### config.mk
export PLATFORM = asap7
export DESIGN_NAME = p_unprojection_flat
export DESIGN_NICKNAME = d
export VERILOG_FILES = /design/src/rtl/p_unprojection_if.sv /design/src/rtl/p_unprojection.sv /design/src/flat_wrapper.sv
export SDC_FILE = /design/constraint.sdc
export NUM_CORES = 1
export LEC_CHECK = 0
export ABC_AREA = 0
export BUFFER_PORTS_ARGS = -buffer_cell BUFx3_ASAP7_75t_R
export CORE_MARGIN = 1.2
export CORE_UTILIZATION = 30
export CORNER = TC
export CTS_CLUSTER_DIAMETER = 15
export DETAILED_ROUTE_END_ITERATION = 10
export HOLD_SLACK_MARGIN = 10.0
export PLACE_DENSITY = 0.56
export SETUP_SLACK_MARGIN = 50.0
export SLEW_MARGIN = 20
export SYNTH_ARGS = -nofsm -noshare
export SYNTH_HDL_FRONTEND = slang
export SYNTH_SLANG_ARGS = --single-unit
### constraint.sdc
# times in ps, capacitances in fF
create_clock -name CLK -period 510 [get_ports CLK]
set_input_delay 51 -clock CLK [delete_from_list [all_inputs] [get_ports CLK]]
set_output_delay 51 -clock CLK [all_outputs]
set_load 2 [all_outputs]
### src/rtl/p_unprojection_if.sv
// Request/result bundle for the unprojection block: a screen pixel plus depth
// going in, the recovered view-space coordinates and status flags coming out.
interface p_unprojection_if;
  // Request side
  logic               in_valid;
  logic               in_ready;
  logic signed [9:0]  x_screen;
  logic signed [9:0]  y_screen;
  logic signed [31:0] z;

  // Result side
  logic               out_valid;
  logic               out_ready;
  logic signed [31:0] x_view;
  logic signed [31:0] y_view;
  logic               edge_flag;
  logic               zero_z;

  // The unprojection block itself
  modport slave (
    input  in_valid, x_screen, y_screen, z, out_ready,
    output in_ready, out_valid, x_view, y_view, edge_flag, zero_z
  );

  // Whoever issues requests and consumes results
  modport master (
    output in_valid, x_screen, y_screen, z, out_ready,
    input  in_ready, out_valid, x_view, y_view, edge_flag, zero_z
  );
endinterface

### src/rtl/p_unprojection.sv
// Screen-to-view unprojection:
//   x_view = floor((x_screen - CX) * z / 2^D_SHIFT)
//   y_view = floor((CY - y_screen) * z / 2^D_SHIFT)
// A shift-add multiplier walks the centred-coordinate magnitudes one bit per
// cycle (MAG_W cycles), then one finishing cycle applies sign, floor-shift and
// 32-bit saturation. One transaction in flight; fixed latency regardless of data.
module p_unprojection #(
  parameter int CX      = 160,
  parameter int CY      = 90,
  parameter int D_SHIFT = 6,
  parameter int CLAMP   = 256,
  parameter int MAG_W   = 10
) (
  input  logic            CLK,
  input  logic            RESET_N,
  p_unprojection_if.slave bus
);

  // Accumulator holds |d| * z with room for the sign bit.
  localparam int ACC_W = 32 + MAG_W + 1;
  localparam int CNT_W = $clog2(MAG_W + 1);

  typedef enum logic [1:0] {
    S_IDLE,
    S_MUL,
    S_FIN,
    S_HOLD
  } state_t;

  state_t                    state_q, state_d;
  logic [CNT_W-1:0]          cnt_q, cnt_d;
  logic [MAG_W-1:0]          x_mag_q, x_mag_d;
  logic [MAG_W-1:0]          y_mag_q, y_mag_d;
  logic                      x_neg_q, x_neg_d;
  logic                      y_neg_q, y_neg_d;
  logic signed [ACC_W-1:0]   zsh_q, zsh_d;
  logic signed [ACC_W-1:0]   x_acc_q, x_acc_d;
  logic signed [ACC_W-1:0]   y_acc_q, y_acc_d;
  logic                      edge_pend_q, edge_pend_d;
  logic                      zero_pend_q, zero_pend_d;
  logic                      out_valid_q, out_valid_d;
  logic [31:0]               x_view_q, x_view_d;
  logic [31:0]               y_view_q, y_view_d;
  logic                      edge_q, edge_d;
  logic                      zero_q, zero_d;

  logic signed [10:0]        dx;
  logic signed [10:0]        dy;
  logic [MAG_W-1:0]          dx_mag;
  logic [MAG_W-1:0]          dy_mag;

  // Apply the coordinate sign, floor-divide by 2^D_SHIFT and clamp to int32.
  // The range check looks at the full-width value before it is truncated.
  function automatic logic [31:0] finish_acc(input logic signed [ACC_W-1:0] acc,
                                             input logic neg);
    logic signed [ACC_W-1:0] signed_prod;
    logic signed [ACC_W-1:0] shifted;
    signed_prod = neg ? -acc : acc;
    shifted     = signed_prod >>> D_SHIFT;
    if ((&shifted[ACC_W-1:31]) || (~|shifted[ACC_W-1:31])) begin
      return shifted[31:0];
    end else if (shifted[ACC_W-1]) begin
      return 32'h8000_0000;
    end else begin
      return 32'h7FFF_FFFF;
    end
  endfunction

  assign bus.in_ready  = (state_q == S_IDLE);
  assign bus.out_valid = out_valid_q;
  assign bus.x_view    = x_view_q;
  assign bus.y_view    = y_view_q;
  assign bus.edge_flag = edge_q;
  assign bus.zero_z    = zero_q;

  // Centre the incoming pixel and split it into sign and magnitude.
  always_comb begin
    dx     = {bus.x_screen[9], bus.x_screen} - 11'(CX);
    dy     = 11'(CY) - {bus.y_screen[9], bus.y_screen};
    dx_mag = dx[10] ? MAG_W'(-dx) : MAG_W'(dx);
    dy_mag = dy[10] ? MAG_W'(-dy) : MAG_W'(dy);
  end

  // Next-state and datapath: accept, shift-add, finish, hold for handoff.
  always_comb begin
    state_d     = state_q;
    cnt_d       = cnt_q;
    x_mag_d     = x_mag_q;
    y_mag_d     = y_mag_q;
    x_neg_d     = x_neg_q;
    y_neg_d     = y_neg_q;
    zsh_d       = zsh_q;
    x_acc_d     = x_acc_q;
    y_acc_d     = y_acc_q;
    edge_pend_d = edge_pend_q;
    zero_pend_d = zero_pend_q;
    out_valid_d = out_valid_q;
    x_view_d    = x_view_q;
    y_view_d    = y_view_q;
    edge_d      = edge_q;
    zero_d      = zero_q;

    unique case (state_q)
      S_IDLE: begin
        if (bus.in_valid) begin
          x_mag_d     = dx_mag;
          y_mag_d     = dy_mag;
          x_neg_d     = dx[10];
          y_neg_d     = dy[10];
          zsh_d       = {{(ACC_W-32){bus.z[31]}}, bus.z};
          x_acc_d     = '0;
          y_acc_d     = '0;
          edge_pend_d = (dx_mag >= MAG_W'(CLAMP)) || (dy_mag >= MAG_W'(CLAMP));
          zero_pend_d = (bus.z == 32'sd0);
          cnt_d       = '0;
          state_d     = S_MUL;
        end
      end

      S_MUL: begin
        // Magnitudes shift right and the multiplicand shifts left, so bit 0
        // of each magnitude always gates z << cnt.
        if (x_mag_q[0]) x_acc_d = x_acc_q + zsh_q;
        if (y_mag_q[0]) y_acc_d = y_acc_q + zsh_q;
        x_mag_d = x_mag_q >> 1;
        y_mag_d = y_mag_q >> 1;
        zsh_d   = zsh_q <<< 1;
        cnt_d   = cnt_q + 1'b1;
        if (cnt_q == CNT_W'(MAG_W - 1)) begin
          state_d = S_FIN;
        end
      end

      S_FIN: begin
        x_view_d    = finish_acc(x_acc_q, x_neg_q);
        y_view_d    = finish_acc(y_acc_q, y_neg_q);
        edge_d      = edge_pend_q;
        zero_d      = zero_pend_q;
        out_valid_d = 1'b1;
        state_d     = S_HOLD;
      end

      S_HOLD: begin
        if (bus.out_ready) begin
          out_valid_d = 1'b0;
          state_d     = S_IDLE;
        end
      end

      default: state_d = S_IDLE;
    endcase
  end

  // State and datapath registers; reset aborts any transaction in flight.
  always_ff @(posedge CLK or negedge RESET_N) begin
    if (!RESET_N) begin
      state_q     <= S_IDLE;
      cnt_q       <= '0;
      x_mag_q     <= '0;
      y_mag_q     <= '0;
      x_neg_q     <= 1'b0;
      y_neg_q     <= 1'b0;
      zsh_q       <= '0;
      x_acc_q     <= '0;
      y_acc_q     <= '0;
      edge_pend_q <= 1'b0;
      zero_pend_q <= 1'b0;
      out_valid_q <= 1'b0;
      x_view_q    <= '0;
      y_view_q    <= '0;
      edge_q      <= 1'b0;
      zero_q      <= 1'b0;
    end else begin
      state_q     <= state_d;
      cnt_q       <= cnt_d;
      x_mag_q     <= x_mag_d;
      y_mag_q     <= y_mag_d;
      x_neg_q     <= x_neg_d;
      y_neg_q     <= y_neg_d;
      zsh_q       <= zsh_d;
      x_acc_q     <= x_acc_d;
      y_acc_q     <= y_acc_d;
      edge_pend_q <= edge_pend_d;
      zero_pend_q <= zero_pend_d;
      out_valid_q <= out_valid_d;
      x_view_q    <= x_view_d;
      y_view_q    <= y_view_d;
      edge_q      <= edge_d;
      zero_q      <= zero_d;
    end
  end

endmodule

### src/flat_wrapper.sv
// flat-port wrapper written by rule: the top's interface ports become plain ports
module p_unprojection_flat 
#(
  parameter int CX      = 160,
  parameter int CY      = 90,
  parameter int D_SHIFT = 6,
  parameter int CLAMP   = 256,
  parameter int MAG_W   = 10
)
  (CLK, RESET_N, bus_in_valid, bus_x_screen, bus_y_screen, bus_z, bus_out_ready, bus_in_ready, bus_out_valid, bus_x_view, bus_y_view, bus_edge_flag, bus_zero_z);
  p_unprojection_if bus_i ();
  input  logic CLK;
  input  logic RESET_N;
  input wire logic [$bits(bus_i.in_valid)-1:0] bus_in_valid;
  input wire logic [$bits(bus_i.x_screen)-1:0] bus_x_screen;
  input wire logic [$bits(bus_i.y_screen)-1:0] bus_y_screen;
  input wire logic [$bits(bus_i.z)-1:0] bus_z;
  input wire logic [$bits(bus_i.out_ready)-1:0] bus_out_ready;
  output wire logic [$bits(bus_i.in_ready)-1:0] bus_in_ready;
  output wire logic [$bits(bus_i.out_valid)-1:0] bus_out_valid;
  output wire logic [$bits(bus_i.x_view)-1:0] bus_x_view;
  output wire logic [$bits(bus_i.y_view)-1:0] bus_y_view;
  output wire logic [$bits(bus_i.edge_flag)-1:0] bus_edge_flag;
  output wire logic [$bits(bus_i.zero_z)-1:0] bus_zero_z;
  assign bus_i.in_valid = bus_in_valid;
  assign bus_i.x_screen = bus_x_screen;
  assign bus_i.y_screen = bus_y_screen;
  assign bus_i.z = bus_z;
  assign bus_i.out_ready = bus_out_ready;
  assign bus_in_ready = bus_i.in_ready;
  assign bus_out_valid = bus_i.out_valid;
  assign bus_x_view = bus_i.x_view;
  assign bus_y_view = bus_i.y_view;
  assign bus_edge_flag = bus_i.edge_flag;
  assign bus_zero_z = bus_i.zero_z;
  p_unprojection #(.CX(CX), .CY(CY), .D_SHIFT(D_SHIFT), .CLAMP(CLAMP), .MAG_W(MAG_W)) u_core (.CLK(CLK), .RESET_N(RESET_N), .bus(bus_i));
endmodule
==> results_dict.tcl, run 1 <==
set metrics [dict create \
    status "complete, no violations" \
    maxSlewHeadroom_pct 24.7 \
    syn_avg_cell_area_sq_um 0.130 \
    path_buf_inv 2 \
    path_clk_slew_ps 16 \
    cp_max_fo 8 \
    antennaDiodeCount 0 \
    vias 23900 \
    path_cells "BUFx3 > AND5x2 > AND4x2 > AND3x4 > AO21x1 > XNOR2x2 > OR5x1 > OAI22x1 > BUFx10 > AO22x2" \
    track_usage_pct 7.77 \
    async_flop_share_pct 100 \
    final_common_cell "BUFx3" \
    die_w_um 34.8 \
    max_freq_mhz 2210 \
    drt_wl_total_um 8160 \
    ys_types 54 \
    dr.pass1.iters 4 \
    synth_top_flop_cell "DFFASRHQNx1" \
    drt-initial-drc-count 497 \
    synth_fa_ha_area_share_pct 3.58 \
    cpLargestDelayFamily "simple AND/OR/NAND/NOR gates" \
    grt_pass1_wl_um 12200 \
    cts_tree "done" \
    grt-ovfl-total 0 \
    fin_crit_ps 453 \
    seq_area_frac_synth_pct 27.2 \
    syn_inst 2423 \
    syn_area_sq_um 315 \
    start_kind "register" \
    skew_ps 8.03 \
    whs_path_depth 5 \
    initial_utilization_pct 30.3 \
    synth_xor_area_share_pct 12.1 \
    finalNetCount 2864 \
    synth_area_leaders "DFFASRHQNx1 27%, XOR2x2 6.5%, AO21x1 6.4%" \
    setup_tns_ps 0 \
    die_h_um 34.8 \
    arrival_ps 520 \
    finalHoldViolCount 0 \
    clk_path_buf_depth 3 \
    h-tree-depth 1 \
    crit_cells 10 \
    rr_worst_depth 10 \
    drv_slew 0 \
    synth_comb_area_leader "compound AO/OA/AOI/OAI gates" \
    ios 124 \
    max_stage_delay_ps 67 \
    syn_to_final_growth_pct 12.2 \
    fillers 5003 \
    dpl.hpwl_um 6300 \
    clock_sinks 226 \
    cts_made_buffers 16 \
    dieArea_sq_um 1210 \
    clk_latency_ps 88 \
    grt_pass1_vias 21500 \
    detail-route-antenna-nets 0 \
    yosysTopAreaCell "DFFASRHQNx1" \
    post-route-drc-count 0 \
    ys_ff_latch 226 \
    worstHoldPathType "in -> reg" \
    fin_crit_sh_pct 88.8 \
    final_cell_mix "278 x BUFx3, 229 x AO21x1, 226 x DFFASRHQNx1, 226 x TIEHIx1, 176 x INVx1" \
    rows 119 \
    grt_start_max_net_pins 88 \
    wl_per_cell_um 2.62 \
    worst_slew_pin_slew_ps 241 \
    portBuffers 123 \
    cp_data_required_time_ps 577 \
    synth_top_area_share_pct 27.2 \
    synthSimpleGateAreaFrac_pct 19.6 \
    slowest_stage "DFFASRHQNx1" \
    multi_input_area_sq_um 205 \
    critPathKind "reg -> reg" \
    gp_congestion 0.591 \
    yosysWarnings 1 \
    synth-compound-area-share_pct 29.6 \
    seqCellArea_sq_um 85.7 \
    root_buffer "BUFx8" \
    finalSetupViolCount 0 \
    rsz0062_at_grt "no" \
    end_kind "register" \
    core_sq_um 1040 \
    cap_viol_max_count 0 \
    vias_per_cell 7.67 \
    drive_above_1_share_pct 42.4 \
]
worst paths after layout:
path	startpoint	to	slack [ps]
setup / recovery	u_core.y_acc_q[0]$_DFFE_PN0P_	u_core.bus.y_view[3]$_DFFE_PN0P_	57
hold / removal	bus_x_screen[9]	u_core.x_mag_q[9]$_DFFE_PN0P_	17
setup reg to reg	u_core.y_acc_q[0]$_DFFE_PN0P_	u_core.bus.y_view[3]$_DFFE_PN0P_	57
hold reg to reg	u_core.x_mag_q[7]$_DFFE_PN0P_	u_core.x_mag_q[7]$_DFFE_PN0P_	56
max in group asynchronous	RESET_N	u_core.bus.x_view[31]$_DFFE_PN0P_	386
min in group asynchronous	RESET_N	u_core.zsh_q[5]$_DFFE_PN0P_	28
metrics by stage:
step                cell area, sq um  hold WS, ps  cells  util, %  worst slack (ps)
global placement                 340         53.3   3006     32.8              38.2
floorplan                        325         29.8   2648        -              54.1
detailed placement               340         53.4   3006     32.8              39.0
CTS                              351         10.1   3093     33.8              51.9
global route                     354         12.3   3114     34.0              48.7
finish                           354         17.2   3114     34.0              57.0
worst min-delay path, stage by stage:
cell and delay, ps:
BUFx3 14, NAND2x1 8, AO21x1 17, BUFx2 19
OAI22x1 8
per-layer routing:
layer | wire [um] | vias up | GRT usage [%]
M1 | - | 9045 | -
M3 | 4410 | 969 | 17.8
M6 | 0 | 0 | 0
M2 | 3110 | 13700 | 17.3
M7 | 0 | - | 0
M5 | 178 | 0 | 1.25
M4 | 455 | 151 | 0.923
logic make-up after synthesis:
logic type	Yosys count
flip-flops	226
other	1
AO/OA/AOI/OAI	827
buffers and inverters	382
AND/OR/NAND/NOR	664
adder cells (fa/ha/maj)	85
XOR/XNOR	238
repair_timing:
item / CTS / global route
hold endpoints to repair: 85 / 1
hold buffers: 52 / 1
setup endpoints to repair: 63 / 59
cloned: 1 / 2
setup buffers: 6 / 18
pin swaps: 3 / 14
resized for setup: 4 / 9
registers in the layout, summed over array words and instances, names as in the netlist, 2 cells and up:
name and count:
u_core.bus.x_view 32, u_core.y_mag_q 10, u_core.cnt_q 4, u_core.x_mag_q 10
u_core.y_acc_q 43, u_core.state_q 2, u_core.x_acc_q 43, u_core.bus.y_view 32
u_core.zsh_q 43
Yosys cell counts (24+ instances only):
master       count
AO21x1         230
DFFASRHQNx1    226
INVx1          177
BUFx2          156
OA21x2         156
NAND2x1        144
OAI21x1        131
XOR2x2         128
XNOR2x2        106
AND3x1         101
AND2x2          98
AOI21x1         98
MAJx2           83
OR2x2           79
OA211x2         76
AND4x1          69
OR3x1           67
NOR2x1          33
AO22x2          31
BUFx3           24
area by class of cell:
class	instances	share of cell area [%]
clock buffer	23	1.67
tie	226	2.80
multi-input combinational	1815	58.0
timing repair buffer	344	8.52
inverter	177	2.19
sequential	226	24.2
clock inverter	5	0.115
tap	298	2.46
Power of run 1 is left out: the tool's default activity adds up to more than one toggle a clock period on the data nets, which glitch-free logic cannot reach.
==> inputs of run 2 (changes only) <==
==> constraint.sdc (replaced) <==
# times in ps, capacitances in fF
create_clock -name CLK -period 440 [get_ports CLK]
set_input_delay 44 -clock CLK [delete_from_list [all_inputs] [get_ports CLK]]
set_output_delay 44 -clock CLK [all_outputs]
set_load 2 [all_outputs]
==> run 2 against run 1 <==
Against the previous run:
- worst hold slack is essentially flat
- first-iteration DRC count grew 11%
- via count grew 2.7%
- die area is the same
- clock-buffer cell count shrank 1
- critical path depth is the same
- worst setup slack lost 42 ps
- critical path type unchanged
==> results_dict.tcl, run 2 (synthesized netlist as in run 1, its figures left out) <==
set metrics [dict create \
    hold_path_end "u_core.y_mag_q[5]$_DFFE_PN0P_" \
    slowest_stage "DFFASRHQNx1" \
    rr_startpoint "u_core.y_acc_q[4]$_DFFE_PN0P_" \
    placed_cells 3074 \
    core_sq_um 1040 \
    path_buf_inv 1 \
    ir_worst_vdd_mv 5.29 \
    dieArea_sq_um 1210 \
    status "complete, no violations" \
    placed_cell_area_sq_um 348 \
    rr_worst_depth 10 \
    drive_above_1_share_pct 45.4 \
    fin_crit_ps 425 \
    top_layer_used "M5" \
    final_util_pct 35.4 \
    drt_wl_total_um 8210 \
    finalSetupViolCount 0 \
    grt_pass1_vias 21800 \
    initial_utilization_pct 30.3 \
    cp_data_required_time_ps 509 \
    path_clk_slew_ps 15 \
    ios 124 \
    clk_path_buf_depth 3 \
    leakage_nw 280 \
    die_w_um 34.8 \
    end_kind "register" \
    cp_max_fo 8 \
    dpl.hpwl_um 6330 \
    gp_congestion 0.586 \
    grt_start_max_net_pins 78 \
    fillers 5122 \
    final_common_cell "BUFx3" \
    powerDensity_nw_per_um2 22500 \
    setup_slack_ps 15.4 \
    fin_crit_sh_pct 96.5 \
    rrSetupSlack_ps 15 \
    cap_viol_max_count 0 \
    wl_m3_um 4430 \
    crit_top_cell "AND4x2" \
    syn_to_final_growth_pct 16.6 \
    clock_sinks 226 \
    reg_top3 "u_core.x_acc_q: 43 flops, u_core.y_acc_q: 43 flops, u_core.zsh_q: 43 flops" \
    detail-route-antenna-nets 0 \
    track_usage_pct 7.85 \
    final_cell_mix "367 x BUFx3, 226 x DFFASRHQNx1, 226 x TIEHIx1, 225 x AO21x1, 176 x INVx1" \
    finalHoldViolCount 0 \
    antennaDiodeCount 0 \
    maxSlewHeadroom_pct 38.9 \
    start_kind "register" \
    drv_slew 0 \
    skew_ps 8.98 \
    wl_per_cell_um 2.54 \
    grt-ovfl-total 0 \
    rsz0062_at_grt "yes" \
    drt-initial-drc-count 553 \
    clk_latency_ps 89 \
    multi_input_area_sq_um 206 \
    final_cells 3238 \
    r2r_end "u_core.bus.y_view[16]$_DFFE_PN0P_" \
    hp-start "bus_y_screen[5]" \
    finalNetCount 2989 \
    cpLargestDelayFamily "simple AND/OR/NAND/NOR gates" \
    max_stage_delay_ps 59 \
    worst_slew_pin_slew_ps 196 \
    portBuffers 123 \
    m4_length_um 497 \
    vias 24500 \
    drt-m2-wl_um 3160 \
    arrival_ps 494 \
    dr.pass1.iters 4 \
    cts_tree "done" \
    cts_made_buffers 16 \
    post-route-cell-area_sq_um 368 \
    power_w 0.00829 \
    grt_pass1_wl_um 12400 \
    worstHoldPathType "in -> reg" \
    max_freq_mhz 2360 \
    place_ws_ps -4.85 \
    path_cells "AND4x1 > AND5x2 > AND4x2 > AND4x2 > AO21x2 > XNOR2x2 > OR4x1 > OAI22x1 > BUFx3 > AO22x2" \
    h-tree-depth 1 \
    critPathKind "reg -> reg" \
    post-route-drc-count 0 \
    rows 119 \
    root_buffer "BUFx8" \
    crit_cells 10 \
    die_h_um 34.8 \
    seqCellArea_sq_um 85.7 \
    whs_path_depth 5 \
    vias_per_cell 7.58 \
]
==> run 2: cell count changes in the layout (fill, tap and decap cells not counted), sizes merged <==
cell  previous run  this run
BUF            367       492
AO21           235       234
==> run 2: how the worst max path moves through the flow <==
stage	from	slack (ps)	end
final	u_core.y_acc_q[4]$_DFFE_PN0P_	15	u_core.bus.y_view[16]$_DFFE_PN0P_
after global routing	u_core.zsh_q[0]$_DFFE_PN0P_	-0.02	u_core.y_acc_q[38]$_DFFE_PN0P_
after CTS	u_core.zsh_q[0]$_DFFE_PN0P_	12	u_core.y_acc_q[38]$_DFFE_PN0P_
after detailed placement	u_core.y_acc_q[4]$_DFFE_PN0P_	-5	u_core.bus.y_view[0]$_DFFE_PN0P_
after global placement	u_core.y_acc_q[4]$_DFFE_PN0P_	-8	u_core.bus.y_view[0]$_DFFE_PN0P_
after floorplan	u_core.y_acc_q[5]$_DFFE_PN0P_	-7	u_core.bus.y_view[30]$_DFFE_PN0P_
==> run 2: final cells by class <==
cell class,instances,area share (%)
sequential,226,23.3
tap,298,2.36
timing repair buffer,470,11.7
inverter,177,2.11
clock buffer,22,1.60
tie,226,2.69
multi-input combinational,1814,56.1
clock inverter,5,0.131
==> run 2: per-stage QoR <==
step,TNS [ps],hold slack [ps]
final,0,17.2
after global routing,-0.0189,13.1
after CTS,0,10.5
after detailed placement,-60.3,56.2
after global placement,-124,56.3
after floorplan,-216,22.8
==> run 2: repair_timing <==
item | in CTS | in global routing
hold buffers | 62 | 0
endpoints found under the hold margin | 133 | 0
setup endpoints to repair | 119 | 141
setup buffers | 45 | 25
pin swaps | 69 | 43
gates cloned | 5 | 0
==> run 2: worst min-delay path, stage by stage <==
cell and delay, ps:
BUFx3 15, INVx1 11, XNOR2x2 23, AO21x1 18
OAI21x1 8
==> run 2: per-layer routing <==
metal | GRT usage (%) | vias up
M6 | 0 | 0
M2 | 17.9 | 14100
M7 | 0 | -
M3 | 17.8 | 1022
M5 | 0.905 | 0
M1 | - | 9293
M4 | 1.00 | 134
==> run 2: power breakdown <==
part	switching, W	internal [W]	total, W
sequential	0.000293	0.00105	0.00134
combinational	0.00312	0.00329	0.00642
clock	0.000245	0.000286	0.000531
Power figures use the tool's default switching activity.
==> inputs of run 3 (changes only) <==
==> constraint.sdc (replaced) <==
# times in ps, capacitances in fF
create_clock -name CLK -period 540 [get_ports CLK]
set_input_delay 54 -clock CLK [delete_from_list [all_inputs] [get_ports CLK]]
set_output_delay 54 -clock CLK [all_outputs]
set_load 2 [all_outputs]
==> run 3 against run 2 <==
Against the previous run:
- clock-buffer cell count down 1
- final cell count decreased by 5.1%
- cell area fell by 4.7%
- via count is 2.7% lower
- worst hold slack better by 2.7 ps
- die area did not move
- clock skew rose by 2.4 ps
- global-route usage decreased by 0.11 points
- critical path depth is the same
- routed wire length is 0.69% lower
==> results_dict.tcl, run 3 (synthesized netlist as in run 1, its figures left out) <==
set metrics [dict create \
    status "complete, no violations" \
    max_freq_mhz 2070 \
    maxSlewHeadroom_pct 31.3 \
    cap_viol_max_count 0 \
    vias_per_cell 7.76 \
    rr_startpoint "u_core.y_acc_q[4]$_DFFE_PN0P_" \
    grt_start_max_net_pins 130 \
    rows 119 \
    cp_data_required_time_ps 611 \
    cts_tree "done" \
    worst_slew_pin_slew_ps 220 \
    initial_utilization_pct 30.3 \
    startpoint "u_core.y_acc_q[4]$_DFFE_PN0P_" \
    grt_pass1_wl_um 12200 \
    whs_path_depth 4 \
    ios 124 \
    setup_tns_ps 0 \
    reg_top3 "u_core.x_acc_q: 43 flops, u_core.y_acc_q: 43 flops, u_core.zsh_q: 43 flops" \
    fin_crit_ps 482 \
    syn_to_final_growth_pct 11.1 \
    final_cell_mix "239 x BUFx3, 231 x AO21x1, 226 x DFFASRHQNx1, 226 x TIEHIx1, 177 x INVx1" \
    grt-ovfl-total 0 \
    track_usage_pct 7.74 \
    antennaDiodeCount 0 \
    finalSetupViolCount 0 \
    final_common_cell "BUFx3" \
    die_h_um 34.8 \
    r2r_end "u_core.bus.y_view[5]$_DFFE_PN0P_" \
    cp_max_fo 31 \
    detail-route-antenna-nets 0 \
    rrSetupSlack_ps 58 \
    critPathKind "reg -> reg" \
    path_clk_slew_ps 16 \
    end_kind "register" \
    rr_worst_depth 10 \
    start_kind "register" \
    cts_made_buffers 17 \
    drive_above_1_share_pct 41.4 \
    worstHoldPathType "in -> reg" \
    root_buffer "BUFx8" \
    skew_ps 11.3 \
    dpl.hpwl_um 6260 \
    arrival_ps 553 \
    finalNetCount 2823 \
    gp_congestion 0.585 \
    drt-initial-drc-count 500 \
    die_w_um 34.8 \
    h-tree-depth 1 \
    hp-start "bus_y_screen[9]" \
    wl_per_cell_um 2.65 \
    rsz0062_at_grt "yes" \
    hold_path_end "u_core.y_mag_q[8]$_DFFE_PN0P_" \
    fin_crit_sh_pct 89.3 \
    vias 23900 \
    dieArea_sq_um 1210 \
    clk_latency_ps 93 \
    post-route-drc-count 0 \
    core_sq_um 1040 \
    dr.pass1.iters 4 \
    grt_pass1_vias 21600 \
    finalHoldViolCount 0 \
    clk_path_buf_depth 3 \
    drt_wl_total_um 8160 \
    portBuffers 123 \
    clock_sinks 226 \
    drv_slew 0 \
]
==> run 3: cell count changes in the layout (fill, tap and decap cells not counted), moves of 5 or more <==
cell / delta
AO21x2: -5
AO21x1: +6
BUFx2: -8
BUFx3: -128
BUFx6f: -27
==> run 3: how the worst max path moves through the flow <==
stage	endpoint	slack [ps]
final	u_core.bus.y_view[5]$_DFFE_PN0P_	58
after global routing	u_core.bus.y_view[0]$_DFFE_PN0P_	47
after CTS	u_core.bus.y_view[5]$_DFFE_PN0P_	54
after detailed placement	u_core.bus.y_view[5]$_DFFE_PN0P_	54
after global placement	u_core.bus.y_view[0]$_DFFE_PN0P_	55
after floorplan	u_core.bus.y_view[3]$_DFFE_PN0P_	84
==> run 3: area by class of cell <==
cell class	instances	area (sq um)
clock buffers	21	5.77
clock inverters	8	1.02
fillers	5129	689
inverters	177	7.74
multi-input cells	1815	205
flip-flops and latches	226	85.7
well taps	298	8.69
tie cells	226	9.89
repair buffers	302	26.6
==> run 3: what timing repair did <==
action                                  4_1_cts  5_1_grt
setup buffers                                 1        5
endpoints found under the hold margin        80        3
hold buffers                                 53        1
endpoints found under the setup margin       24       47
resized for setup                             2        3
pin swaps                                     0        1
gates cloned                                  0        1
==> run 3: per-stage QoR <==
stage	utilization (%)	area, sq um	cells	hold slack [ps]	setup WS [ps]
final	33.7	350	3073	19.9	57.7
after global routing	33.7	350	3073	15.5	46.9
after CTS	33.6	349	3065	12.6	53.5
after detailed placement	32.6	338	2982	56.4	54.0
after global placement	32.6	338	2982	56.7	55.2
after floorplan	-	325	2648	32.8	84.1
==> run 3: per-layer routing <==
metal	global-route usage [%]	wire [um]	vias up
M1	-	-	8964
M2	17.2	3140	13900
M3	17.7	4430	877
M4	1.12	445	127
M5	1.03	136	0
M6	0	0	0
M7	0	0	-
==> run 3: worst max-delay path: stages, from the launching register on <==
cell,delay (ps)
DFFASRHQNx1,59
AND4x1,37
AND5x1,57
AND4x2,48
AND3x2,39
AO21x1,23
XNOR2x2,38
OR5x1,59
OAI22x1,21
BUFx6f,32
AO22x2,33
Power of run 3 is left out for the same reason.
